`src/rtl/count_seq_pkg.sv`:
```
// rtl/count_seq_pkg.sv - shared types and default constants for the count sequencer
//
// Contents:
//   seq_state_t  : controller state encoding (IDLE, CLEAR, RUN, DONE)
//   DEF_WIDTH    : default counter width
//   DEF_LEN_W    : default width of the programmed increment count
//   DEF_WRAP_W   : default width of the wrap-around statistic
package count_seq_pkg;

  localparam int DEF_WIDTH  = 3;
  localparam int DEF_LEN_W  = 8;
  localparam int DEF_WRAP_W = 4;

  typedef enum logic [1:0] {
    IDLE  = 2'd0,
    CLEAR = 2'd1,
    RUN   = 2'd2,
    DONE  = 2'd3
  } seq_state_t;

endpackage

```
`src/rtl/count_seq_dp.sv`:
```
// rtl/count_seq_dp.sv - up-counter datapath with clear/enable and optional wrap statistic
//
// Optional feature macro: COUNT_SEQ_WRAP_STAT_EN (wrap statistic register built
// only when defined; otherwise wraps is tied to zero).
//
// Ports:
//   clk      in   rising-edge clock
//   reset_n  in   asynchronous active-low reset
//   clr      in   synchronous clear of count (and wraps)
//   en       in   increment enable
//   count    out  WIDTH-bit counter value
//   wraps    out  WRAP_W-bit saturating wrap-around count
module count_seq_dp
  import count_seq_pkg::*;
#(
  parameter int WIDTH  = DEF_WIDTH,
  parameter int WRAP_W = DEF_WRAP_W
) (
  input  logic              clk,
  input  logic              reset_n,
  input  logic              clr,
  input  logic              en,
  output logic [WIDTH-1:0]  count,
  output logic [WRAP_W-1:0] wraps
);

  // Clear wins over enable; the controller never asserts both together.
  always_ff @(posedge clk or negedge reset_n) begin
    if (!reset_n) begin
      count <= '0;
    end else if (clr) begin
      count <= '0;
    end else if (en) begin
      count <= count + 1'b1;
    end
  end

`ifdef COUNT_SEQ_WRAP_STAT_EN
  logic wrap_hit;

  // A wrap is the increment that takes the all-ones value back to zero.
  assign wrap_hit = en && (count == '1);

  always_ff @(posedge clk or negedge reset_n) begin
    if (!reset_n) begin
      wraps <= '0;
    end else if (clr) begin
      wraps <= '0;
    end else if (wrap_hit && (wraps != '1)) begin
      wraps <= wraps + 1'b1;
    end
  end
`else
  assign wraps = '0;
`endif

endmodule

```
`src/rtl/count_seq_ctrl.sv`:
```
// rtl/count_seq_ctrl.sv - sequencer that clears a counter then issues LEN enables
//
// Optional feature macro: COUNT_SEQ_WRAP_STAT_EN (enables the wrap statistic in
// the datapath; when undefined wraps reads zero).
//
// Ports:
//   clk      in   rising-edge clock
//   reset_n  in   asynchronous active-low reset
//   start    in   sequence request, sampled only in IDLE
//   len      in   number of increments, latched on accepted start
//   pause    in   level, freezes counting while high in RUN
//   abort    in   level, terminates the sequence (highest priority)
//   busy     out  high in CLEAR and RUN
//   done     out  one-cycle pulse on normal completion
//   aborted  out  one-cycle pulse in the first IDLE cycle after an abort
//   cnt_en   out  enable currently driven to the counter
//   count    out  counter value
//   wraps    out  saturating count of counter wrap-arounds
module count_seq_ctrl
  import count_seq_pkg::*;
#(
  parameter int WIDTH  = DEF_WIDTH,
  parameter int LEN_W  = DEF_LEN_W,
  parameter int WRAP_W = DEF_WRAP_W
) (
  input  logic              clk,
  input  logic              reset_n,
  input  logic              start,
  input  logic [LEN_W-1:0]  len,
  input  logic              pause,
  input  logic              abort,
  output logic              busy,
  output logic              done,
  output logic              aborted,
  output logic              cnt_en,
  output logic [WIDTH-1:0]  count,
  output logic [WRAP_W-1:0] wraps
);

  seq_state_t       state;
  logic [LEN_W-1:0] remaining;
  logic             clr;

  // The counter enable must follow pause/abort in the same cycle, so it is
  // decoded from state rather than registered like the other outputs.
  assign cnt_en = (state == RUN) && !abort && !pause;
  assign clr    = (state == CLEAR);

  // busy/done/aborted are registered alongside the state so they line up
  // exactly with the state they describe.
  always_ff @(posedge clk or negedge reset_n) begin
    if (!reset_n) begin
      state     <= IDLE;
      remaining <= '0;
      busy      <= 1'b0;
      done      <= 1'b0;
      aborted   <= 1'b0;
    end else begin
      done    <= 1'b0;
      aborted <= 1'b0;
      case (state)
        IDLE: begin
          if (start) begin
            if (len != '0) begin
              remaining <= len;
              state     <= CLEAR;
              busy      <= 1'b1;
            end else begin
              // Zero-length request completes immediately without counting.
              state <= DONE;
              done  <= 1'b1;
            end
          end
        end

        CLEAR: begin
          // The clear itself happens this cycle regardless of abort.
          if (abort) begin
            state   <= IDLE;
            busy    <= 1'b0;
            aborted <= 1'b1;
          end else begin
            state <= RUN;
          end
        end

        RUN: begin
          if (abort) begin
            state   <= IDLE;
            busy    <= 1'b0;
            aborted <= 1'b1;
          end else if (!pause) begin
            remaining <= remaining - 1'b1;
            if (remaining == LEN_W'(1)) begin
              state <= DONE;
              busy  <= 1'b0;
              done  <= 1'b1;
            end
          end
        end

        DONE: begin
          // start is deliberately not sampled here.
          state <= IDLE;
        end

        default: begin
          state <= IDLE;
          busy  <= 1'b0;
        end
      endcase
    end
  end

  count_seq_dp #(
    .WIDTH  (WIDTH),
    .WRAP_W (WRAP_W)
  ) u_dp (
    .clk     (clk),
    .reset_n (reset_n),
    .clr     (clr),
    .en      (cnt_en),
    .count   (count),
    .wraps   (wraps)
  );

endmodule

```
`config.mk`:
```
export PLATFORM = asap7
export DESIGN_NAME = count_seq_ctrl
export DESIGN_NICKNAME = d
export VERILOG_FILES = /design/src/rtl/count_seq_pkg.sv /design/src/rtl/count_seq_dp.sv /design/src/rtl/count_seq_ctrl.sv
export SDC_FILE = /design/constraint.sdc
export NUM_CORES = 1
export LEC_CHECK = 0
export BUFFER_PORTS_ARGS = -buffer_cell BUFx2_ASAP7_75t_R
export CORE_ASPECT_RATIO = 1.4
export CORE_UTILIZATION = 50
export CORNER = TC
export CTS_BUF_LIST = BUFx16f_ASAP7_75t_R
export DETAILED_ROUTE_END_ITERATION = 12
export PLACE_DENSITY = 0.77
export SLEW_MARGIN = 10
export SYNTH_ARGS = -nofsm -noshare
export SYNTH_HDL_FRONTEND = slang
export SYNTH_HIERARCHICAL = 1
export SYNTH_MINIMUM_KEEP_SIZE = 0
export SYNTH_SLANG_ARGS = --single-unit
export TNS_END_PERCENT = 30
```
`constraint.sdc`:
```
# times in ps, capacitances in fF
create_clock -name clk -period 220 [get_ports clk]
set_input_delay 11 -clock clk [delete_from_list [all_inputs] [get_ports clk]]
set_output_delay 11 -clock clk [all_outputs]
set_load 0.5 [all_outputs]
```
Word-level counts from Yosys, hierarchy flattened --
Index checks and enable logic that the tools add are counted.
Word-level totals: input port bits 13, register bits after elaboration 16, output and inout bits 11, logic and storage cells 61
Operators by class: $add $sub $neg 2, eq/ne operators 11, reduce and logical (&&, ||, !) cells 13, muxes and demuxes 29
Operator list (count):
- $mux W8 | 4
- $pmux W8 S2 | 1
- $mux W1 | 13
- $mux W2 | 6
- $ne A2 B2 Y1 const B | 5
- $eq A8 B1 Y1 const B | 1
- $pmux W2 S4 | 1
- $reduce_bool A8 Y1 | 1
- $sub A8 B1 Y8 const B | 1
- $mux W3 | 2
- $reduce_and A6 Y1 | 1
- $reduce_and A5 Y1 | 1
- $eq A2 B2 Y1 const B | 2
- $reduce_bool A2 Y1 | 2
- $add A3 B1 Y3 const B | 1
- $ne A3 B2 Y1 const B | 1
- $ne A3 B3 Y1 const B | 1
- $pmux W1 S3 | 1
- $reduce_and A3 Y1 | 1
- $reduce_bool A3 Y1 | 1
- $eq A2 B1 Y1 const B | 1
- $logic_and A1 B1 Y1 | 2
- $logic_not A1 Y1 | 2
- $logic_not A2 Y1 | 1
- other kinds (2) | 2

Depth between registers and ports, before layout --
Gate-level depths: netlist (run 1).
word-level depth 5, mapped depth 7, mapped depth without buffers 6

Modules after synthesis --
The synthesis (run 1) kept the hierarchy.
By module, submodules not included:
- count_seq_ctrl | area each 13.370 um^2, sequential area each 4.928 um^2, cells each 97, times used 1
- count_seq_dp | area each 2.814 um^2, sequential area each 1.137 um^2, cells each 22, times used 1

Worst setup path after synthesis (run 1) --
OpenSTA, ideal clock, no wires.
path kind register to register, from register state[1], to register u_dp.count[2], period minus slack after synthesis 248.2 ps, slack -28.2 ps, setup time 18.7 ps, cell stages (with the launch flop) 7, arrival time 229.5 ps, cells stage by stage DFFASRHQNx1 -> BUFx6f -> INVx1 -> AND2x4 -> AND3x1 -> AND5x2 -> AO21x2
On the way: cells in the longest elaborated chain, start to end 4, elaborated cells between the ends (all ways) 6
RTL lines:
- start, declared | line count_seq_ctrl.sv:40 | seq_state_t state;
- start signal, assigned | line count_seq_ctrl.sv:53 | state <= IDLE;
- start signal, assigned | line count_seq_ctrl.sv:66 | state <= CLEAR;
- start signal, assigned | line count_seq_ctrl.sv:70 | state <= DONE;
- $eq A2 B2 Y1 | line count_seq_ctrl.sv:46 | assign cnt_en = (state == RUN) && !abort && !pause;
- $logic_and A1 B1 Y1 (2 in series) | line count_seq_ctrl.sv:46
- via cnt_en | line count_seq_ctrl.sv:35 | output logic cnt_en,
- $reduce_bool A2 Y1 (no source line)
- end signal, assigned | line count_seq_dp.sv:34 | count <= count + 1'b1;
- end, declared | line count_seq_dp.sv:23 | output logic [WIDTH-1:0] count,
The timed path passes the listed nets, and every way through them passes these cells. A chain may end at the register's enable or synchronous reset.

Worst setup path after layout (run 1) --
from register state[1], to register remaining[1]
On the way: cells in the longest elaborated chain, start to end 3, elaborated cells between the ends (all ways) 9
RTL lines:
- $eq A2 B2 Y1 or $logic_not A2 Y1 (tied branches) | line count_seq_ctrl.sv:61 | case (state)
- $ne A2 B2 Y1 (no source line) or $reduce_bool A2 Y1 (tied branches)
- $reduce_and A5 Y1 (no source line)
- end signal, assigned | line count_seq_ctrl.sv:65 | remaining <= len;
- end signal, assigned | line count_seq_ctrl.sv:93 | remaining <= remaining - 1'b1;
- end, declared | line count_seq_ctrl.sv:41 | logic [LEN_W-1:0] remaining;
Parallel ways exist; a longest one is shown, timed or not.

==> results of run 1 <==
[power breakdown]
group | internal, mW | switching (mW)
combinational | 0.271 | 0.206
sequential | 0.134 | 0.0346
clock | 0.0942 | 0.0343
total | 0.500 | 0.275
[placed cells by master (no fill, tap or decap), types with 2 or more instances in the layout]
master	n
BUFx3	29
OA21x2	6
TIEHIx1	16
TIELOx1	4
OAI22x1	4
AND2x2	6
OA211x2	2
AND3x1	5
DFFASRHQNx1	16
AOI22x1	2
XNOR2x2	2
AO21x2	3
BUFx16f	3
AND4x1	5
INVx3	2
OR3x1	3
INVx1	13
NAND2x1	3
BUFx2	22
AO22x2	2
AO21x1	8
AO32x1	2
NOR2x1	2
BUFx6f	8
INVx2	2
AOI21x1	4
[logic make-up after synthesis]
group | after synthesis
AO/OA/AOI/OAI | 35
XOR/XNOR | 2
buffers and inverters | 27
flip-flops | 16
other | 3
AND/OR/NAND/NOR | 36
[flip-flops by register name, indices dropped and copies added, names as in the netlist]
signal,count
aborted,1
remaining,8
done,1
busy,1
state,2
u_dp/count,3
[metal layers]
| layer | wire, µm | track usage | up-vias | part of all wire |
|---|---|---|---|---|
| M1 | - | - | 529 | - |
| M5 | 14 | 0.0342 | 0 | 0.034 |
| M4 | 42 | 0.0268 | 15 | 0.10 |
| M3 | 226 | 0.180 | 109 | 0.55 |
| M6 | 0 | 0 | 0 | 0 |
| M7 | 0 | 0 | - | 0 |
| M2 | 129 | 0.162 | 773 | 0.31 |
[layout make-up]
class,count,area share
clock buffer,3,0.0400
inverter,18,0.0381
multi-input combinational,73,0.355
sequential,16,0.252
tap,48,0.0581
tie,20,0.0363
timing repair buffer,59,0.220
[timing repair]
action | CTS | global route
endpoints found under the setup margin | 16 | 16
pin swaps | 7 | 8
gates resized for setup | 11 | 1
gates cloned | 1 | 0
hold buffers | 2 | 2
endpoints found under the hold margin | 17 | 6
setup buffers | 10 | 7
[metrics by stage]
stage / instances / hold WS, ps
after floorplan: 136 / -10.2
final: 237 / 0.342
after global placement: 212 / 22.5
after global routing: 237 / 1.02
after detailed placement: 212 / 22.5
after CTS: 228 / 0.0862
[critical path: cells and delay by family (launching register included)]
kind	cells	cell delay (ps)
DFF	1	59
AOI/OAI and AO/OA	3	84
and+or+nand+nor	2	61
buffers and inverters	1	30
[worst max path at each step]
stage,to,slack [ps]
detailed placement,remaining[6]$_DFFE_PN0P_,-20
floorplan,busy$_DFFE_PN0P_,-23
global placement,remaining[6]$_DFFE_PN0P_,-16
CTS,remaining[1]$_DFFE_PN0P_,-17
finish,remaining[1]$_DFFE_PN0P_,-23
global route,busy$_DFFE_PN0P_,-23
[cells in the mapped netlist, types with 3 or more instances]
library cell	number	area share
AND2x2	6	0.032
AND3x1	6	0.032
AND4x1	5	0.032
AO21x1	10	0.054
AOI21x1	4	0.029
BUFx2	4	0.018
DFFASRHQNx1	16	0.37
INVx1	15	0.041
NAND2x1	4	0.022
NOR2x1	3	0.016
OA21x2	6	0.038
OAI22x1	4	0.036
OR3x1	3	0.016
==> metrics, run 1 <==
Distinct cells, synth=37; worst setup margin=-23.1 ps; CTS H-Tree Depth=1; Hold Fails Final Rpt=0; worst-skew pair later-pin latency=36 ps; Power, Total=roughly 770 µW; critical path capture point type=register; Finish-stage setup viols=16; total of max-cap violations=0; dpl hpwl=roughly 290 µm; Core ar.=between 30 and 40 µm²; critical-path maximum fanout=6; RePlAce Congestion=around 0.54; sequential share of the synthesized area=0.375; pre-CTS worst setup slack=-20.2 ps; P&R area growth vs syn=48.8%; XOR/XNOR share of the synthesized area=0.0198; Die Ht=roughly 8.7 µm; Post-Synthesis Cells=roughly 120; HP Class=input port to register; WP data arrival=around 270 ps; Slew Viols, Final=0; Peak supply drop=between 0.01 and 0.015 V; P_leak=between 15 and 20 nW; via/cell ratio=around 6; post-synthesis compound-gate area fraction=0.253; setup TNS=-205 ps; R2R Path End=remaining[1]$_DFFE_PN0P_; Worst path max stage delay=between 50 and 60 ps; fin area=around 24 µm²; WS Path Type=register to register; type of origin of the critical path=register; layout cell share with drive strength beyond 1=0.524; simple-gate share of the synthesized area=0.234; unrepaired setup endpoints after global routing=yes; yosys warns=33; Async SR Flop Fraction=1.00; power per cell area=about 32000 mW/mm²; maximum clock rate=about 4100 MHz; first drt pass iteration count=2; Synth Area per Inst=about 0.14 µm²; final WL=412 µm; worst reg2reg setup slack=-23 ps; WP data required=249 ps; vias post-DR=around 1400; largest family of logic cells by synthesized area=compound AO/OA/AOI/OAI gates; Util after Layout=0.782; worst hold path endpoint=remaining[3]$_DFFE_PN0P_; placed cell areas=20.7 µm²; CTS Sinks=16; die width=~7 µm; post-route ant nets=0; cell row count=24; Adder-Cell Fraction of Synth Area=0; Port Buffers=19; drt drc=0; # diodes=0; Slowest-stage cell, CP=DFFASRHQNx1; Global Route Usage Sum=0.0835; Clock Skews=between 1 and 1.5 ps; vias in the first global route=roughly 1300; total die area=59.4 µm²; Top-Level Pins=24; WHS Path Cells=3; Top FF cell, synth=DFFASRHQNx1; Multi-input gate area=8.56 µm²; DR iter-0 viols=21; Initial Utilization=0.526; Final nets=between 200 and 250; cells along the critical path=BUFx3 -> OR3x1 -> AO21x2 -> OR2x6 -> AO21x1 -> AO22x2; Reg clk slew, reported paths=between 9 and 10 ps; global route total overflow=0; synthesized area=roughly 16 µm²; failing checks=negative setup slack; R2R Path Start=state[1]$_DFFE_PN0P_; HP Start=len[3]; largest net degree at the start of global routing=17; Worst Max-Slew Pin Slew=72.2 ps; fillers=roughly 150; Final Cycle Share=1.11; Worst Reg-to-Reg Cells=6; CTS tree=done; first-pass GRT wire length=around 600 µm; #FFs+latches synth=16; clock buffer count from CTS=3; min Tclk post-route=approximately 240 ps; status=complete, but fails checks; Rel. slew slack=0.774; root buffer cell=BUFx16f; flip-flop and latch area=a little over 6 µm²; CP startpoint=state[1]$_DFFE_PN0P_; Clock Tree Buf Depth=2; routed len/inst=approximately 1.7 µm
No activity file was read; power rests on OpenSTA's default activity.
==> run 2, diff against run 1 <==
--- a/config.mk
+++ b/config.mk
@@ -5,13 +5,15 @@
 export SDC_FILE = /design/constraint.sdc
 export NUM_CORES = 1
 export LEC_CHECK = 0
+export ABC_AREA = 1
 export BUFFER_PORTS_ARGS = -buffer_cell BUFx2_ASAP7_75t_R
 export CORE_ASPECT_RATIO = 1.4
-export CORE_UTILIZATION = 50
+export CORE_UTILIZATION = 51
 export CORNER = TC
 export CTS_BUF_LIST = BUFx16f_ASAP7_75t_R
 export DETAILED_ROUTE_END_ITERATION = 12
 export PLACE_DENSITY = 0.77
+export SKIP_LAST_GASP = 1
 export SLEW_MARGIN = 10
 export SYNTH_ARGS = -nofsm -noshare
 export SYNTH_HDL_FRONTEND = slang
==> metrics, run 2 <==
min Tclk post-route=about 240 ps; CTS Sinks=16; Synth area leaders=DFFASRHQNx1, NOR2x1, NAND2x2; yosys warns=33; Setup crit end=remaining[3]$_DFFE_PN0P_; Worst Max-Slew Pin Slew=a little under 60 ps; DR iter-0 viols=13; WP data arrival=approximately 260 ps; RePlAce Congestion=0.499; critical-path maximum fanout=8; type of origin of the critical path=register; Top FF cell, synth=DFFASRHQNx1; power per cell area=a little over 30000 mW/mm²; fin area=between 20 and 30 µm²; #FFs+latches synth=16; # diodes=0; Largest Register=remaining; Distinct cells, synth=28; routed wl M4=approximately 26 µm; Core ar.=36.0 µm²; Synth Area per Inst=about 0.13 µm²; Final nets=235; first-pass GRT wire length=633 µm; WS Path Type=register to register; worst setup margin=-22.9 ps; largest net degree at the start of global routing=13; M2 wire length=113 µm; failing checks=negative setup slack; via/cell ratio=approximately 5.2; synthesized area=~19 µm²; maximum clock rate=slightly above 4000 MHz; clock buffer count from CTS=3; root buffer cell=BUFx16f; most frequent cells in the layout=BUFx3, INVx1, BUFx2; CTS H-Tree Depth=1; P_leak=a little over 20 nW; Peak supply drop=roughly 0.013 V; commonest non-fill, non-tap cell in the layout=BUFx3; total die area=66.0 µm²; first drt pass iteration count=3; unrepaired setup endpoints after global routing=yes; Port Buffers=19; pre-CTS worst setup slack=-29.4 ps; Largest register FFs=8; post-route ant nets=0; CP startpoint=state[0]$_DFFE_PN0P_; Worst path max stage delay=~74 ps; Worst Reg-to-Reg Cells=9; Hold Fails Final Rpt=0; vias in the first global route=between 1000 and 1500; most common library cells after synthesis=INVx1, NOR2x1, DFFASRHQNx1; Worst path depth=9; Finish-stage setup viols=16; Clock Tree Buf Depth=2; DR top layer=M5; Initial Utilization=0.527; final WL=between 300 and 400 µm; Crit path top cell by count=NAND2x2; Post-Synthesis Cells=151; placed cell areas=~24 µm²; global route total overflow=0; status=complete, but fails checks; fillers=~200; R2R Path End=remaining[3]$_DFFE_PN0P_; most numerous cell in the Yosys netlist=INVx1; largest registers=remaining x8, u_dp/count x3, state x2; dpl hpwl=slightly above 300 µm; Multi-input gate area=10.8 µm²; cell accounting for the most synthesized area=DFFASRHQNx1; HP Class=input port to register; die width=approximately 7.2 µm; Async SR Flop Fraction=1.00; Top delay family on crit path=simple AND/OR/NAND/NOR gates; R2R Path Start=state[0]$_DFFE_PN0P_; Util after Layout=0.730; vias post-DR=between 1000 and 1500; HP Start=len[5]; Rel. slew slack=0.820; crit path buf inv count=3; sequential share of the synthesized area=0.320; Global Route Usage Sum=0.0759; setup TNS=-256 ps; Die Ht=around 9.2 µm; critical path capture point type=register; worst-skew pair later-pin latency=around 36 ps; Final Cycle Share=1.10; drt drc=0; M3 wire length=approximately 230 µm; total of max-cap violations=0; routed len/inst=1.39 µm; layout cell share with drive strength beyond 1=0.416; Clock Skews=approximately 1.6 ps; cells along the critical path=INVx3 -> NOR2x2 -> NAND2x2 -> NAND3x2 -> INVx3 -> NAND2x2 -> BUFx6f -> NAND2x2 -> OAI21x1; worst reg2reg setup slack=-23 ps; Top-Level Pins=24; CTS tree=done; Slew Viols, Final=0; WP data required=237 ps; cell row count=26; Reg clk slew, reported paths=between 9 and 10 ps; P&R area growth vs syn=38.5%; Yosys top cell area share=0.320; flip-flop and latch area=slightly above 6 µm²; Slowest-stage cell, CP=DFFASRHQNx1
## run 2: timing repair
item                                    4_1_cts  5_1_grt
gates resized for setup                       3        0
endpoints found under the setup margin       16       16
hold endpoints to repair                     17        0
pin swaps                                     3        2
setup buffers                                 2        3
cloned                                        0        0
hold buffers                                  4        0
## run 2: final cells by class
cell class / count / area share
clock buffer: 3 / 0.0366
tap: 52 / 0.0577
tie: 20 / 0.0333
multi-input combinational: 98 / 0.411
inverter: 28 / 0.0516
sequential: 16 / 0.231
clock inverter: 1 / 0.00222
timing repair buffer: 55 / 0.177
## run 2: logic make-up after synthesis
group / share of synthesized area
AOI/OAI and AO/OA: 0.180
xor gates and xnor gates: 0.0338
buffers and inverters: 0.104
DFF: 0.320
other: 0.00691
and+or+nand+nor: 0.356
## run 2: worst min-delay path by stage
stage | end | cells past startpoint
5_1_grt | remaining[5]$_DFFE_PN0P_ | 3
2_1_floorplan | aborted$_DFF_PN0_ | 0
3_5_place_dp | state[0]$_DFFE_PN0P_ | 1
4_1_cts | remaining[5]$_DFFE_PN0P_ | 3
3_3_place_gp | state[0]$_DFFE_PN0P_ | 1
6_report | remaining[5]$_DFFE_PN0P_ | 3
## run 2: stage by stage
stage | total power, mW | hold slack [ps] | cells
finish | 0.799 | 0.920 | 273
detailed placement | 0.630 | 22.4 | 260
CTS | 0.786 | 0.707 | 270
global placement | 0.622 | 22.4 | 260
floorplan | 0.516 | -10.2 | 168
global route | 0.826 | 2.30 | 273
## run 2: tightest hold or removal path: stages
cell and delay, ps:
BUFx2 17, NOR2x1 12, OAI21x1 9
## run 2: power by group
part	switching [mW]	internal [mW]
sequential	0.0315	0.130
combinational	0.259	0.244
clock	0.0383	0.0954
## run 2: metal layers
layer	global-route usage	up-vias
M4	0.0218	13
M7	0	-
M1	-	580
M6	0	0
M2	0.129	758
M5	0.0273	0
M3	0.183	60
==> run 3, diff against run 2 <==
--- a/config.mk
+++ b/config.mk
@@ -8,13 +8,12 @@
 export ABC_AREA = 1
 export BUFFER_PORTS_ARGS = -buffer_cell BUFx2_ASAP7_75t_R
 export CORE_ASPECT_RATIO = 1.4
-export CORE_UTILIZATION = 51
+export CORE_UTILIZATION = 40
 export CORNER = TC
 export CTS_BUF_LIST = BUFx16f_ASAP7_75t_R
 export DETAILED_ROUTE_END_ITERATION = 12
-export PLACE_DENSITY = 0.77
 export SKIP_LAST_GASP = 1
-export SLEW_MARGIN = 10
+export SLEW_MARGIN = 20
 export SYNTH_ARGS = -nofsm -noshare
 export SYNTH_HDL_FRONTEND = slang
 export SYNTH_HIERARCHICAL = 1
==> metrics, run 3 (synthesis gave the netlist of run 2 again) <==
die width=7.82 µm; Clock Skews=roughly 1.6 ps; # diodes=0; first drt pass iteration count=2; CTS tree=done; Hold Fails Final Rpt=0; Initial Utilization=0.420; via/cell ratio=4.84; first-pass GRT wire length=slightly above 600 µm; most frequent cells in the layout=BUFx3, INVx1, BUFx2; global route total overflow=0; Final Cycle Share=1.09; WS Path Type=register to register; Finish-stage setup viols=16; CTS Sinks=16; total of max-cap violations=0; critical-path maximum fanout=6; layout cell share with drive strength beyond 1=0.423; vias post-DR=approximately 1300; Peak supply drop=between 0.01 and 0.015 V; unrepaired setup endpoints after global routing=yes; Crit path top cell by count=NAND2x2; Largest Register=remaining; fin area=~27 µm²; Clock Tree Buf Depth=2; Die Ht=between 10 and 15 µm; power per cell area=between 20000 and 30000 mW/mm²; crit path buf inv count=1; HP Class=input port to register; WP data arrival=~260 ps; worst reg2reg setup slack=-20 ps; min Tclk post-route=between 200 and 250 ps; root buffer cell=BUFx16f; cells along the critical path=AND2x4 -> AND3x4 -> NAND2x2 -> NAND2x2 -> BUFx6f -> NAND2x2 -> OAI21x1; total die area=just under 80 µm²; Worst Max-Slew Pin Slew=roughly 71 ps; Worst Reg-to-Reg Cells=7; drt drc=0; placed cell areas=between 20 and 25 µm²; type of origin of the critical path=register; P&R area growth vs syn=41.1%; R2R Path End=remaining[6]$_DFFE_PN0P_; dpl hpwl=roughly 300 µm; Worst path max stage delay=between 70 and 80 ps; Top delay family on crit path=simple AND/OR/NAND/NOR gates; largest net degree at the start of global routing=13; cell row count=29; WHS Path Cells=3; CTS H-Tree Depth=1; Slowest-stage cell, CP=DFFASRHQNx1; Reg clk slew, reported paths=around 9.3 ps; status=complete, but fails checks; Slew Viols, Final=0; final WL=around 350 µm; Core ar.=45.2 µm²; Port Buffers=19; P_leak=between 20 and 25 nW; clock buffer count from CTS=3; worst-skew pair later-pin latency=around 36 ps; WP data required=237 ps; routed len/inst=~1.3 µm; Power, Total=784 µW; largest registers=remaining x8, u_dp/count x3, state x2; setup TNS=-200 ps; Global Route Usage Sum=0.0616; Top-Level Pins=24; failing checks=negative setup slack; post-route ant nets=0; R2R Path Start=state[0]$_DFFE_PN0P_; worst setup margin=-19.6 ps; HP Start=len[5]; vias in the first global route=1449; RePlAce Congestion=roughly 0.48; commonest non-fill, non-tap cell in the layout=BUFx3; worst hold path endpoint=remaining[5]$_DFFE_PN0P_; maximum clock rate=approximately 4200 MHz; critical path capture point type=register; DR iter-0 viols=18; Rel. slew slack=0.779; Largest register FFs=8; Final nets=235
run 3: cell types whose count changed in the layout (fill, tap and decap cells not counted), sizes merged:
cell / previous run / this run
INV: 29 / 28
run 3: worst reg2reg max path: cells and delay by family (launching register included):
family	cells	stage delay [ps]
AOI/OAI and AO/OA	1	8
and+or+nand+nor	5	112
DFF	1	74
buffers and inverters	1	27
run 3: timing repair:
item                                    in CTS  in global routing
hold buffers                                 4                  0
endpoints found under the hold margin       17                  0
pin swaps                                    5                  0
endpoints found under the setup margin      17                 17
resized for setup                            6                  1
setup buffers                                3                  0
run 3: through the flow:
stage | utilization | instances | hold WS (ps) | setup slack (ps)
global placement | 0.549 | 268 | 23.3 | -23.1
floorplan | - | 168 | -10.2 | -21.9
global route | 0.592 | 278 | 1.04 | -27.8
detailed placement | 0.549 | 268 | 22.6 | -27.1
finish | 0.592 | 278 | 0.460 | -19.6
CTS | 0.591 | 278 | 0.486 | -19.9
run 3: metal layers:
| metal | up-vias | part of all wire | GRT usage | wire length (µm) |
|---|---|---|---|---|
| M3 | 39 | 0.56 | 0.143 | 196 |
| M1 | 578 | - | - | - |
| M6 | 0 | 0 | 0 | 0 |
| M7 | - | 0 | 0 | 0 |
| M5 | 0 | 0.040 | 0.0227 | 14 |
| M2 | 712 | 0.34 | 0.115 | 120 |
| M4 | 16 | 0.051 | 0.0157 | 18 |
run 3: power breakdown:
part | switching (mW) | internal, mW
Combinational | 0.254 | 0.238
Clock | 0.0342 | 0.0943
Sequential | 0.0336 | 0.130
Total | 0.322 | 0.462
run 3: layout make-up:
type | count | area (µm²)
Clock buffer | 3 | 0.962
Multi-Input combinational cell | 98 | 11.2
Tie cell | 20 | 0.875
Timing Repair Buffer | 55 | 4.65
Inverter | 28 | 1.37
Fill cell | 250 | 18.5
Sequential cell | 16 | 6.07
Tap cell | 58 | 1.69
run 3: how the worst max path moves through the flow:
stage                    startpoint                  endpoint  cells after the start  slack (ps)
6_report       state[0]$_DFFE_PN0P_  remaining[6]$_DFFE_PN0P_                      7         -20
5_1_grt        state[0]$_DFFE_PN0P_  remaining[6]$_DFFE_PN0P_                      7         -28
4_1_cts        state[1]$_DFFE_PN0P_  remaining[6]$_DFFE_PN0P_                      7         -20
3_5_place_dp   state[0]$_DFFE_PN0P_  remaining[6]$_DFFE_PN0P_                      6         -27
3_3_place_gp   state[0]$_DFFE_PN0P_  remaining[3]$_DFFE_PN0P_                      6         -23
2_1_floorplan  state[0]$_DFFE_PN0P_  remaining[1]$_DFFE_PN0P_                      6         -22
